--- src/rtl/alu_pkg.sv ---
// -----------------------------------------------------------------------------
// alu_pkg
// Shared types for the 32-bit ALU initiator: opcodes, flag bit positions,
// branch conditions and the sequencer state encoding.
// -----------------------------------------------------------------------------
package alu_pkg;

  localparam int unsigned ALU_W  = 32;
  localparam int unsigned WIDE_W = 64;

  typedef enum logic [3:0] {
    OP_ADD    = 4'h0,
    OP_SUB    = 4'h1,
    OP_AND    = 4'h2,
    OP_OR     = 4'h3,
    OP_XOR    = 4'h4,
    OP_SRL    = 4'h5,
    OP_SRA    = 4'h6,
    OP_SLL    = 4'h7,
    OP_CARRY  = 4'h8,
    OP_BORROW = 4'h9
  } alu_op_e;

  // Bit positions inside the 4-bit {ovf, sign, borrow, zero} flag vector.
  localparam int unsigned FLAG_ZERO   = 0;
  localparam int unsigned FLAG_BORROW = 1;
  localparam int unsigned FLAG_SIGN   = 2;
  localparam int unsigned FLAG_OVF    = 3;

  typedef enum logic [2:0] {
    COND_NEVER  = 3'd0,
    COND_EQ     = 3'd1,
    COND_NE     = 3'd2,
    COND_LTU    = 3'd3,
    COND_GEU    = 3'd4,
    COND_LT     = 3'd5,
    COND_GE     = 3'd6,
    COND_ALWAYS = 3'd7
  } cond_e;

  typedef enum logic [2:0] {
    ST_IDLE = 3'd0,
    ST_EXEC = 3'd1,
    ST_P1   = 3'd2,
    ST_P2   = 3'd3,
    ST_P3   = 3'd4,
    ST_P4   = 3'd5,
    ST_RESP = 3'd6
  } seq_state_e;

endpackage

--- src/rtl/alu_sequencer_if.sv ---
// -----------------------------------------------------------------------------
// alu_sequencer_if
// Bundles the request handshake, response handshake and the external ALU
// connection of alu_sequencer.
//   slave  : the sequencer's view (takes requests, returns responses, drives ALU)
//   master : the requester/consumer/ALU side
// -----------------------------------------------------------------------------
interface alu_sequencer_if;

  // Request channel
  logic        req_valid;
  logic        req_ready;
  logic [3:0]  req_op;
  logic        req_wide;
  logic [63:0] req_a;
  logic [63:0] req_b;
  logic [2:0]  req_cond;

  // Response channel
  logic        rsp_valid;
  logic        rsp_ready;
  logic [63:0] rsp_res;
  logic [3:0]  rsp_flags;
  logic        rsp_cond;
  logic        rsp_err;

  // External combinational ALU
  logic [31:0] alu_a;
  logic [31:0] alu_b;
  logic [3:0]  alu_op;
  logic [31:0] alu_res;
  logic [3:0]  alu_flags;

  modport slave (
    input  req_valid, req_op, req_wide, req_a, req_b, req_cond,
    output req_ready,
    output rsp_valid, rsp_res, rsp_flags, rsp_cond, rsp_err,
    input  rsp_ready,
    output alu_a, alu_b, alu_op,
    input  alu_res, alu_flags
  );

  modport master (
    output req_valid, req_op, req_wide, req_a, req_b, req_cond,
    input  req_ready,
    input  rsp_valid, rsp_res, rsp_flags, rsp_cond, rsp_err,
    output rsp_ready,
    input  alu_a, alu_b, alu_op,
    output alu_res, alu_flags
  );

endinterface

--- src/rtl/alu_cond_eval.sv ---
// -----------------------------------------------------------------------------
// alu_cond_eval
// Combinational branch-condition evaluator over {ovf, sign, borrow, zero}.
//   flags_i [3:0] : flag vector
//   cond_i  [2:0] : condition code (NEVER, EQ, NE, LTU, GEU, LT, GE, ALWAYS)
//   taken_o       : condition result
// -----------------------------------------------------------------------------
module alu_cond_eval
  import alu_pkg::*;
(
  input  logic [3:0] flags_i,
  input  logic [2:0] cond_i,
  output logic       taken_o
);

  logic signed_lt;
  assign signed_lt = flags_i[FLAG_SIGN] ^ flags_i[FLAG_OVF];

  always_comb begin
    taken_o = 1'b0;
    case (cond_e'(cond_i))
      COND_NEVER:  taken_o = 1'b0;
      COND_EQ:     taken_o = flags_i[FLAG_ZERO];
      COND_NE:     taken_o = !flags_i[FLAG_ZERO];
      COND_LTU:    taken_o = flags_i[FLAG_BORROW];
      COND_GEU:    taken_o = !flags_i[FLAG_BORROW];
      COND_LT:     taken_o = signed_lt;
      COND_GE:     taken_o = !signed_lt;
      COND_ALWAYS: taken_o = 1'b1;
      default:     taken_o = 1'b0;
    endcase
  end

endmodule

--- src/rtl/alu_sequencer.sv ---
// -----------------------------------------------------------------------------
// alu_sequencer
// Initiator for an external 32-bit combinational ALU. Accepts one request at a
// time, drives the ALU from registers, and returns result, flags and an
// evaluated condition. 64-bit add/sub runs as four ALU passes:
//   P1 lo op, P2 lo carry/borrow, P3 hi op, P4 (hi result) op carry.
//   clk : rising-edge clock
//   rst : asynchronous active-high reset
//   bus : alu_sequencer_if.slave (request, response and ALU signals)
// -----------------------------------------------------------------------------
module alu_sequencer
  import alu_pkg::*;
(
  input  logic           clk,
  input  logic           rst,
  alu_sequencer_if.slave bus
);

  seq_state_e  state_q, state_d;
  logic [63:0] a_q, a_d;
  logic [63:0] b_q, b_d;
  logic        sub_q, sub_d;       // wide op is subtract
  logic [2:0]  cond_q, cond_d;
  logic        err_q, err_d;       // illegal wide request in flight
  logic [31:0] res_lo_q, res_lo_d;
  logic        carry_q, carry_d;   // carry/borrow out of the low half
  logic [31:0] alu_a_q, alu_a_d;
  logic [31:0] alu_b_q, alu_b_d;
  logic [3:0]  alu_op_q, alu_op_d;
  logic        rsp_valid_q, rsp_valid_d;
  logic [63:0] rsp_res_q, rsp_res_d;
  logic [3:0]  rsp_flags_q, rsp_flags_d;
  logic        rsp_cond_q, rsp_cond_d;
  logic        rsp_err_q, rsp_err_d;

  // Flags being captured this cycle; the evaluator sees the same value so the
  // condition lands in the response register together with the flags.
  logic [3:0]  cap_flags;
  logic        cap_taken;
  logic [63:0] wide_res;

  assign wide_res = {bus.alu_res, res_lo_q};

  always_comb begin
    cap_flags = 4'h0;
    if (state_q == ST_EXEC && !err_q) begin
      cap_flags = bus.alu_flags;
    end else if (state_q == ST_P4) begin
      cap_flags[FLAG_ZERO] = (wide_res == 64'h0);
      cap_flags[FLAG_SIGN] = bus.alu_res[31];
    end
  end

  alu_cond_eval u_cond_eval (
    .flags_i (cap_flags),
    .cond_i  (cond_q),
    .taken_o (cap_taken)
  );

  // NOTE: every _d is defaulted to its _q first, so no path through the case
  // leaves a variable unassigned and no latch is inferred.
  always_comb begin
    state_d     = state_q;
    a_d         = a_q;
    b_d         = b_q;
    sub_d       = sub_q;
    cond_d      = cond_q;
    err_d       = err_q;
    res_lo_d    = res_lo_q;
    carry_d     = carry_q;
    alu_a_d     = alu_a_q;
    alu_b_d     = alu_b_q;
    alu_op_d    = alu_op_q;
    rsp_valid_d = rsp_valid_q;
    rsp_res_d   = rsp_res_q;
    rsp_flags_d = rsp_flags_q;
    rsp_cond_d  = rsp_cond_q;
    rsp_err_d   = rsp_err_q;

    case (state_q)
      ST_IDLE: begin
        if (bus.req_valid) begin
          a_d    = bus.req_a;
          b_d    = bus.req_b;
          cond_d = bus.req_cond;
          sub_d  = bus.req_op[0];
          err_d  = 1'b0;
          if (!bus.req_wide) begin
            state_d  = ST_EXEC;
            alu_a_d  = bus.req_a[31:0];
            alu_b_d  = bus.req_b[31:0];
            alu_op_d = bus.req_op;
          end else if (bus.req_op == OP_ADD || bus.req_op == OP_SUB) begin
            state_d  = ST_P1;
            alu_a_d  = bus.req_a[31:0];
            alu_b_d  = bus.req_b[31:0];
            alu_op_d = bus.req_op;
          end else begin
            // Illegal wide op: spend one idle pass (ALU left at 0) so the
            // error response keeps the same latency as a narrow op.
            state_d = ST_EXEC;
            err_d   = 1'b1;
          end
        end
      end

      ST_EXEC: begin
        rsp_valid_d = 1'b1;
        rsp_res_d   = err_q ? 64'h0 : {32'h0, bus.alu_res};
        rsp_flags_d = cap_flags;
        rsp_cond_d  = err_q ? 1'b0 : cap_taken;
        rsp_err_d   = err_q;
        alu_a_d     = '0;
        alu_b_d     = '0;
        alu_op_d    = '0;
        state_d     = ST_RESP;
      end

      ST_P1: begin
        res_lo_d = bus.alu_res;
        alu_op_d = sub_q ? OP_BORROW : OP_CARRY;
        state_d  = ST_P2;
      end

      ST_P2: begin
        carry_d  = bus.alu_res[0];
        alu_a_d  = a_q[63:32];
        alu_b_d  = b_q[63:32];
        alu_op_d = sub_q ? OP_SUB : OP_ADD;
        state_d  = ST_P3;
      end

      ST_P3: begin
        // Fold the low-half carry/borrow into the high partial result.
        alu_a_d = bus.alu_res;
        alu_b_d = {31'h0, carry_q};
        state_d = ST_P4;
      end

      ST_P4: begin
        rsp_valid_d = 1'b1;
        rsp_res_d   = wide_res;
        rsp_flags_d = cap_flags;
        rsp_cond_d  = cap_taken;
        rsp_err_d   = 1'b0;
        alu_a_d     = '0;
        alu_b_d     = '0;
        alu_op_d    = '0;
        state_d     = ST_RESP;
      end

      ST_RESP: begin
        if (bus.rsp_ready) begin
          rsp_valid_d = 1'b0;
          state_d     = ST_IDLE;
        end
      end

      default: state_d = ST_IDLE;
    endcase
  end

  // NOTE: sequential state uses non-blocking assignments so every register
  // samples pre-edge values regardless of process ordering.
  always_ff @(posedge clk or posedge rst) begin
    if (rst) begin
      state_q     <= ST_IDLE;
      a_q         <= '0;
      b_q         <= '0;
      sub_q       <= 1'b0;
      cond_q      <= '0;
      err_q       <= 1'b0;
      res_lo_q    <= '0;
      carry_q     <= 1'b0;
      alu_a_q     <= '0;
      alu_b_q     <= '0;
      alu_op_q    <= '0;
      rsp_valid_q <= 1'b0;
      rsp_res_q   <= '0;
      rsp_flags_q <= '0;
      rsp_cond_q  <= 1'b0;
      rsp_err_q   <= 1'b0;
    end else begin
      state_q     <= state_d;
      a_q         <= a_d;
      b_q         <= b_d;
      sub_q       <= sub_d;
      cond_q      <= cond_d;
      err_q       <= err_d;
      res_lo_q    <= res_lo_d;
      carry_q     <= carry_d;
      alu_a_q     <= alu_a_d;
      alu_b_q     <= alu_b_d;
      alu_op_q    <= alu_op_d;
      rsp_valid_q <= rsp_valid_d;
      rsp_res_q   <= rsp_res_d;
      rsp_flags_q <= rsp_flags_d;
      rsp_cond_q  <= rsp_cond_d;
      rsp_err_q   <= rsp_err_d;
    end
  end

  assign bus.req_ready = (state_q == ST_IDLE);
  assign bus.rsp_valid = rsp_valid_q;
  assign bus.rsp_res   = rsp_res_q;
  assign bus.rsp_flags = rsp_flags_q;
  assign bus.rsp_cond  = rsp_cond_q;
  assign bus.rsp_err   = rsp_err_q;
  assign bus.alu_a     = alu_a_q;
  assign bus.alu_b     = alu_b_q;
  assign bus.alu_op    = alu_op_q;

endmodule

--- src/flat_wrapper.sv ---
// flat-port wrapper written by rule: the top's interface ports become plain ports
module alu_sequencer_flat import alu_pkg::*;
  (clk, rst, bus_req_valid, bus_req_op, bus_req_wide, bus_req_a, bus_req_b, bus_req_cond, bus_req_ready, bus_rsp_valid, bus_rsp_res, bus_rsp_flags, bus_rsp_cond, bus_rsp_err, bus_rsp_ready, bus_alu_a, bus_alu_b, bus_alu_op, bus_alu_res, bus_alu_flags);
  alu_sequencer_if bus_i ();
  input  logic clk;
  input  logic rst;
  input wire logic [$bits(bus_i.req_valid)-1:0] bus_req_valid;
  input wire logic [$bits(bus_i.req_op)-1:0] bus_req_op;
  input wire logic [$bits(bus_i.req_wide)-1:0] bus_req_wide;
  input wire logic [$bits(bus_i.req_a)-1:0] bus_req_a;
  input wire logic [$bits(bus_i.req_b)-1:0] bus_req_b;
  input wire logic [$bits(bus_i.req_cond)-1:0] bus_req_cond;
  output wire logic [$bits(bus_i.req_ready)-1:0] bus_req_ready;
  output wire logic [$bits(bus_i.rsp_valid)-1:0] bus_rsp_valid;
  output wire logic [$bits(bus_i.rsp_res)-1:0] bus_rsp_res;
  output wire logic [$bits(bus_i.rsp_flags)-1:0] bus_rsp_flags;
  output wire logic [$bits(bus_i.rsp_cond)-1:0] bus_rsp_cond;
  output wire logic [$bits(bus_i.rsp_err)-1:0] bus_rsp_err;
  input wire logic [$bits(bus_i.rsp_ready)-1:0] bus_rsp_ready;
  output wire logic [$bits(bus_i.alu_a)-1:0] bus_alu_a;
  output wire logic [$bits(bus_i.alu_b)-1:0] bus_alu_b;
  output wire logic [$bits(bus_i.alu_op)-1:0] bus_alu_op;
  input wire logic [$bits(bus_i.alu_res)-1:0] bus_alu_res;
  input wire logic [$bits(bus_i.alu_flags)-1:0] bus_alu_flags;
  assign bus_i.req_valid = bus_req_valid;
  assign bus_i.req_op = bus_req_op;
  assign bus_i.req_wide = bus_req_wide;
  assign bus_i.req_a = bus_req_a;
  assign bus_i.req_b = bus_req_b;
  assign bus_i.req_cond = bus_req_cond;
  assign bus_req_ready = bus_i.req_ready;
  assign bus_rsp_valid = bus_i.rsp_valid;
  assign bus_rsp_res = bus_i.rsp_res;
  assign bus_rsp_flags = bus_i.rsp_flags;
  assign bus_rsp_cond = bus_i.rsp_cond;
  assign bus_rsp_err = bus_i.rsp_err;
  assign bus_i.rsp_ready = bus_rsp_ready;
  assign bus_alu_a = bus_i.alu_a;
  assign bus_alu_b = bus_i.alu_b;
  assign bus_alu_op = bus_i.alu_op;
  assign bus_i.alu_res = bus_alu_res;
  assign bus_i.alu_flags = bus_alu_flags;
  alu_sequencer u_core (.clk(clk), .rst(rst), .bus(bus_i));
endmodule
--- config.mk ---
export PLATFORM = ihp-sg13g2
export DESIGN_NAME = alu_sequencer_flat
export DESIGN_NICKNAME = d
export VERILOG_FILES = /design/src/rtl/alu_pkg.sv /design/src/rtl/alu_sequencer_if.sv /design/src/rtl/alu_cond_eval.sv /design/src/rtl/alu_sequencer.sv /design/src/flat_wrapper.sv
export SDC_FILE = /design/constraint.sdc
export NUM_CORES = 1
export LEC_CHECK = 0
export ABC_CLOCK_PERIOD_IN_PS = 5400
export CORE_AREA = 22 22 252 255
export CTS_CLUSTER_DIAMETER = 120
export DETAILED_ROUTE_END_ITERATION = 12
export DIE_AREA = 0 0 274 277
export DONT_BUFFER_PORTS = 1
export PLACE_DENSITY_LB_ADDON = 0.1
export SYNTH_ARGS = -nofsm -noshare
export SYNTH_HDL_FRONTEND = slang
export SYNTH_HIERARCHICAL = 1
export SYNTH_SLANG_ARGS = --single-unit
--- constraint.sdc ---
create_clock -name clk -period 5.4 [get_ports clk]
set_clock_uncertainty 0.05 [all_clocks]
set_input_delay 1.08 -clock clk [delete_from_list [all_inputs] [get_ports clk]]
set_output_delay 1.08 -clock clk [all_outputs]
set_load 0.005 [all_outputs]
Word level (Yosys, flattened, before mapping)
Cells that the tools add are included.
Cells by class
  equality and inequality tests: 17
  $lt $le $gt $ge: 0
  add/sub/neg operators: 0
  bitwise logic cells: 1
  reductions and logical operators: 20
  $mul: 0
  div/mod/pow operators: 0
  mux-type cells: 35
  shifts and indexed selects: 0
Operator list (number)
  case mux 32 bit (4 select lines): 2
  two-way mux 32 bit: 7
  case mux 64 bit (2 select lines): 1
  logical NOT 64 bit: 1
  equality test 3 bit, second input constant: 7
  case mux 3 bit (6 select lines): 1
  case mux 4 bit (4 select lines): 1
  equality test 3 x 2 -> 1 bit, second input constant: 4
  two-way mux 1 bit: 12
  two-way mux 4 bit: 3
  two-way mux 3 bit: 3
  case mux 1 bit (8 select lines): 1
  nonzero test 4 bit: 2
  equality test 3 x 1 -> 1 bit, second input constant: 2
  logical NOT 3 bit: 2
  case mux 1 bit (2 select lines): 3
  AND reduction 2 bit: 3
  AND reduction 3 bit: 2
  equality test 4 x 1 -> 1 bit, second input constant: 1
  logical NOT 1 bit: 4
  logical NOT 4 bit: 1
  != test 2 bit, second input constant: 2
  nonzero test 2 bit: 2
  != test 3 x 2 -> 1 bit, second input constant: 1
  5 further kinds: 5
Storage, ports and cells
  ROM bits: 0
  register bits after elaboration: 308
  bits in latches: 0
  output and inout bits: 140
  memory bits (writable): 0
  memories: 0
  input port bits: 176
  logic and storage cells: 89

Longest topological paths before layout
Gate-level depths: netlist of run 1.
  word-level depth: 8
  gate-level depth with buffers: 11
  mapped depth without buffers: 10

By module
Netlist of run 1, hierarchy kept.
By module, submodules not included
  alu_sequencer: area an instance 20772.4 µm², instances 1, sequential area each 11953.3 µm², cells an instance 996
  alu_cond_eval: area an instance 132.4 µm², instances 1, sequential area each 0.0 µm², cells an instance 13

Worst setup path after synthesis of run 1
OpenSTA, ideal clock, no wires.
  path kind: input port to flip-flop
  from: input bus_alu_res[8]
  to: register u_core.rsp_cond_q (netlist: u_core/bus.rsp_cond)
  data required time: 5.223 ns
  data arrival time: 2.049 ns
  setup slack: 3.174 ns
  path buffers: 0
  cell stages on the path: 10
  library setup time: 0.127 ns
  path through: or4_1 > nor4_2 > nand4_1 > or4_1 > nand2_1 > nor2b_1 > a22oi_1 > nand4_1 > nand3_1 > o21ai_1
On the way
  word-level cells in the longest chain between the ends: 7
RTL lines
  from (decl): line flat_wrapper.sv:23  | input wire logic [$bits(bus_i.alu_res)-1:0] bus_alu_res;
  logical NOT 64 bit (*): line alu_sequencer.sv:49  | cap_flags[FLAG_ZERO] = (wide_res == 64'h0);
  two-way mux 1 bit (*): line alu_sequencer.sv:48  | end else if (state_q == ST_P4) begin
  two-way mux 1 bit (*): line alu_sequencer.sv:46  | if (state_q == ST_EXEC && !err_q) begin
  net u_core.cap_flags[0]: line alu_sequencer.sv:38  | logic [3:0] cap_flags;
  logical NOT 1 bit: line alu_cond_eval.sv:24  | COND_NE: taken_o = !flags_i[FLAG_ZERO];
  case mux 1 bit (8 select lines) (*): line alu_cond_eval.sv:21  | case (cond_e'(cond_i))
  net u_core.cap_taken: line alu_sequencer.sv:39  | logic cap_taken;
  two-way mux 1 bit: line alu_sequencer.sv:111  | rsp_cond_d = err_q ? 1'b0 : cap_taken;
  case mux 1 bit (2 select lines) (*): line alu_sequencer.sv:80  | case (state_q)
  to (signal assigned): line alu_sequencer.sv:198  | rsp_cond_q <= rsp_cond_d;
  to (decl): line alu_sequencer.sv:33  | logic rsp_cond_q, rsp_cond_d;
The timed path passes the listed nets; every way through them passes the cells marked *.
A chain may end at the register's enable or synchronous reset.

Final worst setup path of run 1
  from: input bus_req_op[2]
  to: register u_core.alu_b_q[24] (netlist: u_core/bus.alu_b[24])
On the way
  word-level cells in the longest chain between the ends: 4
RTL lines
  from (decl): line flat_wrapper.sv:8  | input wire logic [$bits(bus_i.req_op)-1:0] bus_req_op;
  equality test 4 x 1 -> 1 bit or logical NOT 4 bit (tied branches): line alu_sequencer.sv:93  | end else if (bus.req_op == OP_ADD || bus.req_op == OP_SUB) begin
  logical OR 1 bit (*): line alu_sequencer.sv:93
  != test 3 x 2 -> 1 bit (no line) (*)
  AND reduction 3 bit (no line) (*)
  to (signal assigned): line alu_sequencer.sv:193  | alu_b_q <= alu_b_d;
  to (decl): line alu_sequencer.sv:28  | logic [31:0] alu_b_q, alu_b_d;
Every way passes the cells marked *; elsewhere a longest branch is shown, timed or not.

==> results.py, run 1 <==
metrics = {
    "status": {
        "status": "complete, no violations",
    },
    "floorplan": {
        "ios": 316,
        "rows": 61,
        "coreArea_um2": 53000,
        "die_y_um": 277,
        "nWellTaps": 0,
        "die_w_um": 274,
        "start_util": 0.394,
        "die-area_um2": 75900,
    },
    "synthesis": {
        "ys_seq_area_frac": 0.572,
        "synth_xor_area_frac": 0.000694,
        "synthMuxAreaShare": 0.0929,
        "synth-compound-area-share": 0.150,
        "synth_seq_cells": 244,
        "synth_area_leader_cell": "dfrbpq_1",
        "yosys.area_share.simple": 0.101,
        "syn_inst": 1009,
        "synth_area_um2": 20900,
        "synth_comb_area_leader": "compound AO/OA/AOI/OAI gates",
        "synth_top_cells_by_area": "dfrbpq_1 (57%), mux2_1 (9.3%), a21oi_2 (4.2%)",
        "synth_top_area_share": 0.572,
        "synth_common_cells": "dfrbpq_1 (244), mux2_1 (107), inv_1 (74), nand2_1 (72), o21ai_1 (71)",
        "yosysWarnings": 5,
        "ys_types": 31,
        "synth_nets": 1185,
        "yosysMostFrequentCell": "dfrbpq_1",
        "syn_area_per_cell_um2": 20.7,
        "ys.flop_type": "dfrbpq_1",
    },
    "clocking": {
        "cts_tree": "built",
        "cts_setup_buffers": 0,
        "clockBufferDepth": 3,
        "cts.repair.resized": 0,
        "htree_levels": 3,
        "clk_pin_slew_ns": 0.02,
        "root_buffer": "buf_8",
        "clkLatencyLatePin_ns": 0.29,
        "clock_sinks": 244,
        "postCtsHoldBufs": 0,
        "cts_made_buffers": 40,
    },
    "global_route": {
        "overflow": 0,
        "antenna_found_initial": 0,
        "grt_pass1_wl_um": 70600,
        "grt_pass1_vias": 8424,
        "grt_usage": 0.0845,
        "grt_max_degree": 9,
    },
    "critical_path": {
        "worst_ep_arrival_time_ns": 2.57,
        "reg2reg_slack_ns": 3.13,
        "reg2regPathDepth": 8,
        "criticalPathCategory": "primary input to register",
        "timing.rr.start": "u_core/state_q[1]$_DFFE_PP0P_",
        "cp-startpoint": "bus_req_op[2]",
        "required_ns": 5.52,
        "startpoint_type": "primary input",
        "end_kind": "register",
        "path_max_fanout": 7,
        "reg2reg_to": "u_core/res_lo_q[6]$_DFFE_PP0P_",
    },
    "route": {
        "drtPass1Iterations": 4,
        "ant_nets": 0,
        "viasPerCell": 6.89,
        "initialDrtViolationCount": 395,
        "drc": 0,
        "metal3WireLength_um": 24300,
        "routed_wl_um": 49700,
        "detail_route.wl_per_cell_um": 44.4,
        "wl_metal4_um": 323,
        "drt-metal2-wl_um": 25000,
        "route.vias.total": 7714,
    },
    "hold_path": {
        "holdPathStages": 2,
        "hold-path-endpoint": "u_core/bus.rsp_res[43]$_DFFE_PP0P_",
        "hold_start": "u_core/bus.rsp_res[43]$_DFFE_PP0P_",
        "hold_class": "register to register",
    },
    "run": {
        "maxCapViolations": 0,
    },
    "final_layout": {
        "drive_gt1_frac": 0.147,
        "diodes": 0,
        "syn2layout_area_growth_pct": 6.65,
        "design_area_um2": 22300,
        "final_util": 0.421,
        "regArea_um2": 12000,
        "fillers": 3180,
        "multi_input_area_um2": 7200,
        "nNetsFinal": 1295,
    },
    "timing": {
        "finalSetupViolCount": 0,
        "hold_viol": 0,
        "post-route-period-util": 0.455,
        "grt_setup_unrepaired": "false",
        "fanout_violations": 0,
        "fin_crit_ns": 2.46,
        "finalSetupTns_ns": 0,
        "fmax_mhz": 407,
        "drv_slew": 0,
        "worstMarginPinSlew_ns": 0.601,
        "slew_headroom": 0.760,
    },
    "place": {
        "dpl.hpwl_um": 41000,
        "gp_congestion": 0.575,
        "detailed_place.area_um2": 20600,
        "io_buffers": 0,
    },
    "power_and_ir_drop": {
        "vdd_drop_max_v": 0.00676,
        "cellPowerDensity_nw_per_um2": 342,
        "p_leak_nw": 2060,
    },
}
==> where the power goes <==
| group | internal, mW | switching [mW] | total (mW) |
|---|---|---|---|
| registers | 3.76 | 0.508 | 4.27 |
| clock network | 0.984 | 0.536 | 1.52 |
| logic | 0.803 | 1.04 | 1.84 |
| total | 5.55 | 2.08 | 7.63 |
==> state kept, by name, summed over array words and instances, names as in the netlist, 4 cells and up <==
name and count:
u_core/b_q 32, u_core/a_q 32, u_core/bus.rsp_flags 4, u_core/bus.alu_op 4, u_core/bus.rsp_res 64, u_core/bus.alu_b 32
u_core/res_lo_q 32, u_core/bus.alu_a 32
==> worst max-delay path: stages <==
cell and delay, ns:
nor3_2 0.14, o21ai_1 0.09, o21ai_1 0.26, buf_1 0.22, buf_1 0.20, buf_1 0.22, buf_1 0.23, nor2_2 0.07
a21oi_2 0.05
==> cell usage in the layout (no fill, tap or decap), types with 2 or more instances in the layout <==
cell type | netlist | layout
mux2_1 | 107 | 107
o21ai_1 | 71 | 71
and2_1 | 8 | 8
a21oi_2 | 60 | 60
nor4_1 | 14 | 14
a21o_1 | 3 | 3
buf_8 | 20 | 9
a22oi_1 | 66 | 66
nor2_2 | 56 | 56
nand4_1 | 4 | 4
nand3_1 | 6 | 6
a21oi_1 | 44 | 44
a221oi_1 | 32 | 32
or4_1 | 3 | 3
nor2_1 | 14 | 14
inv_1 | 74 | 73
nor2b_2 | 2 | 2
dfrbpq_1 | 244 | 244
buf_1 | 16 | 147
nor3_2 | 2 | 2
nand2_1 | 72 | 72
buf_16 | 9 | 32
nor3_1 | 4 | 4
nor2b_1 | 39 | 39
==> per-layer routing <==
metal | GRT usage | part of all wire | vias up
Metal1 | - | - | 3965
Metal2 | 0.196 | 0.50 | 3713
Metal3 | 0.147 | 0.49 | 36
Metal4 | 0 | 0.0065 | 0
Metal5 | 0 | 0 | -
==> worst max-delay path by stage <==
stage | slack (ns) | cells past startpoint | to
2_1_floorplan | 1.97 | 1 | u_core/a_q[32]$_DFFE_PP0P_
3_3_place_gp | 2.66 | 9 | u_core/bus.alu_b[24]$_DFFE_PP0P_
3_5_place_dp | 2.60 | 9 | u_core/bus.alu_b[18]$_DFFE_PP0P_
4_1_cts | 2.91 | 9 | u_core/bus.alu_b[24]$_DFFE_PP0P_
5_1_grt | 2.78 | 9 | u_core/bus.alu_b[18]$_DFFE_PP0P_
6_report | 2.94 | 9 | u_core/bus.alu_b[24]$_DFFE_PP0P_
==> metrics by stage <==
step           hold slack (ns)  worst slack (ns)  power [mW]  std cells
2_1_floorplan            0.220              1.97        5.87       1009
3_3_place_gp             0.245              2.66        6.15       1077
3_5_place_dp             0.248              2.60        6.17       1077
4_1_cts                  0.255              2.91        7.71       1119
5_1_grt                  0.265              2.78        8.06       1119
6_report                 0.244              2.94        7.63       1119
==> layout make-up <==
class,instances,share of cell area
Timing Repair Buffer,147,0.0478
Multi-Input combinational cell,612,0.323
Clock inverter,1,0.000488
Clock buffer,41,0.0746
Inverter,74,0.0181
Sequential cell,244,0.536
==> kinds of logic (layout without fill, tap and decap cells) <==
| family | after synthesis | count (layout) |
|---|---|---|
| buf+inv | 153 | 263 |
| flops | 244 | 244 |
| compound gates | 276 | 276 |
| mux | 107 | 107 |
| simple gates | 228 | 228 |
| xor+xnor | 1 | 1 |
Power figures use the tool's default switching activity.
==> run 2: changes to the inputs <==
Settings changed: ABC_CLOCK_PERIOD_IN_PS 5400 to 2200.
Clock period 5.4 ns to 2.2 ns, I/O delays scaled along.
==> run 2 against run 1 <==
Against the previous run: via count increased by 2.1%; global-route usage increased by 0.16 points; design area increased by 1.5%.
==> results.py, run 2 (synthesis results as in run 1) <==
metrics = {
    "clocking": {
        "postCtsHoldBufs": 0,
        "cts.repair.resized": 0,
        "root_buffer": "buf_8",
        "clock_sinks": 244,
        "clockBufferDepth": 3,
        "cts_setup_buffers": 0,
        "cts_made_buffers": 40,
        "clkLatencyLatePin_ns": 0.30,
        "cts_tree": "built",
        "htree_levels": 3,
        "clk_pin_slew_ns": 0.03,
    },
    "timing": {
        "drv_slew": 0,
        "finalSetupViolCount": 0,
        "fmax_mhz": 560,
        "fin_crit_ns": 1.79,
        "finalSetupTns_ns": 0,
        "hold_viol": 0,
        "fanout_violations": 0,
        "worstMarginPinSlew_ns": 0.461,
        "post-route-period-util": 0.812,
        "grt_setup_unrepaired": "false",
        "slew_headroom": 0.816,
        "hold_ws_ns": 0.220,
    },
    "global_route": {
        "grt_pass1_wl_um": 71900,
        "antenna_found_initial": 0,
        "grt_max_degree": 9,
        "overflow": 0,
        "grt_pass1_vias": 8593,
        "grt_usage": 0.0861,
    },
    "route": {
        "route.vias.total": 7875,
        "highest_layer": "Metal4",
        "ant_nets": 0,
        "metal3WireLength_um": 24500,
        "drc": 0,
        "drt-metal2-wl_um": 25700,
        "detail_route.wl_per_cell_um": 44.3,
        "routed_wl_um": 50600,
        "initialDrtViolationCount": 394,
        "drtPass1Iterations": 4,
        "wl_metal4_um": 418,
        "viasPerCell": 6.90,
    },
    "run": {
        "maxCapViolations": 0,
    },
    "final_layout": {
        "syn2layout_area_growth_pct": 8.23,
        "mostFrequentLayoutCells": "dfrbpq_1 (244), buf_1 (137), mux2_1 (107), inv_1 (73), nand2_1 (72)",
        "regArea_um2": 12000,
        "nNetsFinal": 1317,
        "multi_input_area_um2": 7200,
        "diodes": 0,
        "largest_reg_flops": 64,
        "fillers": 3176,
        "final_common_cell": "dfrbpq_1",
        "drive_gt1_frac": 0.173,
    },
    "power_and_ir_drop": {
        "combPwrFrac": 0.255,
        "p_sw_mw": 5.20,
        "vdd_drop_max_v": 0.00635,
        "cellPowerDensity_nw_per_um2": 840,
        "seq_power_share": 0.549,
        "p_leak_nw": 2030,
        "swShare": 0.274,
        "intPower_mw": 13.8,
        "p_clk_frac": 0.197,
    },
    "place": {
        "gp_congestion": 0.577,
        "io_buffers": 0,
        "dpl.hpwl_um": 41600,
    },
    "floorplan": {
        "die-area_um2": 75900,
        "coreArea_um2": 53000,
        "nWellTaps": 0,
        "die_y_um": 277,
        "rows": 61,
        "start_util": 0.394,
        "ios": 316,
        "die_w_um": 274,
    },
    "critical_path": {
        "worst_ep_arrival_time_ns": 1.30,
        "required_ns": 1.71,
        "path_max_fanout": 8,
        "criticalPathCategory": "register to primary output",
        "startpoint_type": "register",
        "end_kind": "primary output",
    },
    "hold_path": {
        "hold_class": "primary input to register",
    },
    "status": {
        "status": "complete, no violations",
    },
}
run 2: power groups by stage:
stage	Combinational [mW]	Sequential (mW)	Clock [mW]
2_1_floorplan	4.43	9.94	0
3_3_place_gp	4.82	10.6	0
3_5_place_dp	4.86	10.6	0
4_1_cts	4.89	10.5	3.79
5_1_grt	5.40	10.7	3.93
6_report	4.84	10.4	3.74
run 2: metal layers:
metal / up-vias / global-route usage
Metal1: 4007 / -
Metal2: 3802 / 0.202
Metal3: 66 / 0.148
Metal4: 0 / 0
Metal5: - / 0
run 2: per-stage QoR:
step	setup WS, ns	utilization	cells	total power, mW	area, um^2
floorplan	0.428	-	1009	14.4	20900
global placement	0.416	0.395	1099	15.4	21000
detailed placement	0.400	0.395	1099	15.4	21000
CTS	0.352	0.427	1141	19.2	22600
global route	0.283	0.427	1141	20.0	22600
finish	0.415	0.427	1141	19.0	22600
run 2: cell type report:
cell class | instances | share of cell area
inverters | 74 | 0.0180
multi-input cells | 612 | 0.318
flip-flops and latches | 244 | 0.528
repair buffers | 169 | 0.0616
clock inverters | 1 | 0.000481
clock buffers | 41 | 0.0735
run 2: final timing paths:
| kind | start | to | slack [ns] | cells past startpoint |
|---|---|---|---|---|
| setup / recovery | u_core/state_q[0]$_DFFE_PP0P_ | bus_req_ready | 0.41 | 3 |
| hold / removal | bus_req_a[43] | u_core/a_q[43]$_DFFE_PP0P_ | 0.22 | 1 |
| setup reg to reg | u_core/state_q[2]$_DFFE_PP0P_ | u_core/bus.rsp_res[6]$_DFFE_PP0P_ | 0.57 | 8 |
| hold reg to reg | u_core/bus.rsp_res[24]$_DFFE_PP0P_ | u_core/bus.rsp_res[24]$_DFFE_PP0P_ | 0.25 | 2 |
| max in group asynchronous | rst | u_core/bus.alu_a[22]$_DFFE_PP0P_ | 1.21 | 4 |
| min in group asynchronous | rst | u_core/bus.alu_b[28]$_DFFE_PP0P_ | 0.35 | 2 |
run 2: critical path, cell delays in order, from the launching register on:
cell and delay (ns):
dfrbpq_1 0.22, buf_1 0.16, nor3_1 0.38, buf_1 0.26
==> run 3: changes to the inputs <==
Settings changed: ABC_CLOCK_PERIOD_IN_PS 2200 to 1650.
Clock period 2.2 ns to 1.65 ns, I/O delays scaled along.
==> run 3 against run 2 <==
Against the previous run: die area did not move; first-iteration DRC count rose by 5.8%; clock power rose by 33%; combinational power rose by 35%; count of clock-buffer cells in the layout did not move; non-clock buffer count rose by 11; register-to-register slack got worse by 0.44 ns; sequential power rose by 34%; total power rose by 34%; wire length barely moved; critical endpoint unchanged; largest cell class unchanged; largest power group unchanged.
==> results.py, run 3 (synthesis results as in run 1) <==
metrics = {
    "status": {
        "status": "complete, no violations",
    },
    "timing": {
        "fanout_violations": 0,
        "hold_viol": 0,
        "finalSetupViolCount": 0,
        "setup_ws_ns": 0.129,
        "grt_setup_unrepaired": "false",
        "slew_headroom": 0.901,
        "drv_slew": 0,
        "fmax_mhz": 658,
        "worstMarginPinSlew_ns": 0.248,
        "finalSetupTns_ns": 0,
        "fin_crit_ns": 1.52,
        "post-route-period-util": 0.922,
    },
    "critical_path": {
        "cp.buffers_inverters": 4,
        "startpoint_type": "register",
        "timing.rr.start": "u_core/res_lo_q[7]$_DFFE_PP0P_",
        "path_delay_family": "buffers and inverters",
        "crit_slowest_cell": "dfrbpq_1",
        "end_kind": "primary output",
        "required_ns": 1.27,
        "criticalPathCategory": "register to primary output",
        "path_max_fanout": 8,
        "worst_ep_arrival_time_ns": 1.14,
        "cp_cell_sequence": "buf_2 -> buf_2 -> nor3_1 -> buf_4 -> buf_2",
        "crit_top_cell": "buf_2",
        "cp-startpoint": "u_core/state_q[2]$_DFFE_PP0P_",
        "slowest_delay_ns": 0.20,
    },
    "final_layout": {
        "drive_gt1_frac": 0.186,
        "syn2layout_area_growth_pct": 9.03,
        "final_util": 0.430,
        "design_area_um2": 22800,
        "diodes": 0,
        "multi_input_area_um2": 7200,
        "nNetsFinal": 1328,
        "largest_reg_flops": 64,
        "fillers": 3132,
        "regArea_um2": 12000,
        "final_common_cell": "dfrbpq_1",
        "mostFrequentLayoutCells": "dfrbpq_1 (244), buf_1 (132), mux2_1 (107), inv_1 (73), nand2_1 (72)",
    },
    "floorplan": {
        "rows": 61,
        "coreArea_um2": 53000,
        "ios": 316,
        "start_util": 0.394,
        "die_w_um": 274,
        "die_y_um": 277,
        "nWellTaps": 0,
        "die-area_um2": 75900,
    },
    "global_route": {
        "grt.busiest_layer": "Metal2",
        "antenna_found_initial": 0,
        "overflow": 0,
        "grt_usage": 0.0865,
        "metal4_usage": 0.000628,
        "grt_pass1_vias": 8646,
        "grt_max_degree": 9,
        "grt_pass1_wl_um": 72300,
        "use_metal3": 0.150,
        "metal2_usage": 0.200,
    },
    "route": {
        "detail_route.wl_per_cell_um": 43.9,
        "ant_nets": 0,
        "viasPerCell": 6.89,
        "routed_wl_um": 50500,
        "drc": 0,
        "route.vias.total": 7937,
        "drtPass1Iterations": 4,
        "initialDrtViolationCount": 417,
    },
    "run": {
        "maxCapViolations": 0,
    },
    "clocking": {
        "root_buffer": "buf_8",
        "htree_levels": 3,
        "postCtsHoldBufs": 0,
        "clock_sinks": 244,
        "clockBufferDepth": 3,
        "cts_tree": "built",
        "clk_pin_slew_ns": 0.03,
        "cts_setup_buffers": 0,
        "clkLatencyLatePin_ns": 0.30,
        "cts_made_buffers": 40,
    },
    "power_and_ir_drop": {
        "vdd_drop_max_v": 0.0194,
        "cellPowerDensity_nw_per_um2": 1120,
        "p_leak_nw": 2040,
    },
    "place": {
        "gp_congestion": 0.585,
        "pre_cts_ws_ns": -0.0100,
        "dpl.hpwl_um": 41600,
        "detailed_place.area_um2": 21100,
        "io_buffers": 0,
    },
    "hold_path": {
        "hold_class": "primary input to register",
        "hold_start": "bus_req_b[47]",
    },
}
-- run 3: routing by layer --
layer | up-vias | routed length [um]
Metal1 | 4036 | -
Metal2 | 3821 | 25700
Metal4 | 2 | 364
Metal3 | 78 | 24500
Metal5 | - | 7
-- run 3: where the power goes --
group          switching, mW  internal (mW)
registers               1.63           12.3
clock network           1.76           3.22
logic                   3.55           2.97
-- run 3: per-stage QoR --
stage	instances	hold WS, ns	power (mW)
floorplan	1009	0.220	19.1
global placement	1110	0.248	20.6
detailed placement	1110	0.249	20.6
CTS	1152	0.0827	25.7
global route	1152	0.0704	26.8
finish	1152	0.112	25.4
-- run 3: final timing paths --
kind / cells past startpoint / slack [ns] / end
worst min-delay path: 1 / 0.11 / u_core/b_q[47]$_DFFE_PP0P_
worst max register to register: 10 / 0.13 / u_core/bus.rsp_cond$_DFFE_PP0P_
worst min register to register: 2 / 0.25 / u_core/bus.rsp_res[11]$_DFFE_PP0P_
worst max-delay path: 5 / 0.13 / bus_req_ready
max in group asynchronous: 4 / 0.88 / u_core/bus.alu_b[8]$_DFFE_PP0P_
min in group asynchronous: 2 / 0.23 / u_core/bus.alu_b[3]$_DFFE_PP0P_
-- run 3: what timing repair did --
action / CTS / global route
setup endpoints to repair: 1 / 26
pin swaps: 0 / 0
gates cloned: 0 / 0
resized for setup: 2 / 4
-- run 3: worst reg2reg max path, stage delays in order (launching register included) --
cell	delay (ns)
dfrbpq_1	0.19
or4_1	0.25
nor4_2	0.10
nand4_1	0.14
or4_1	0.25
nand2_1	0.06
nor2b_1	0.10
a22oi_1	0.07
nand4_1	0.06
nand3_1	0.07
o21ai_1	0.05
-- run 3: layout make-up --
class / instances / area share
clock buffers: 41 / 0.0730
clock inverters: 1 / 0.000478
inverters: 74 / 0.0182
multi-input cells: 612 / 0.316
flip-flops and latches: 244 / 0.524
repair buffers: 180 / 0.0681
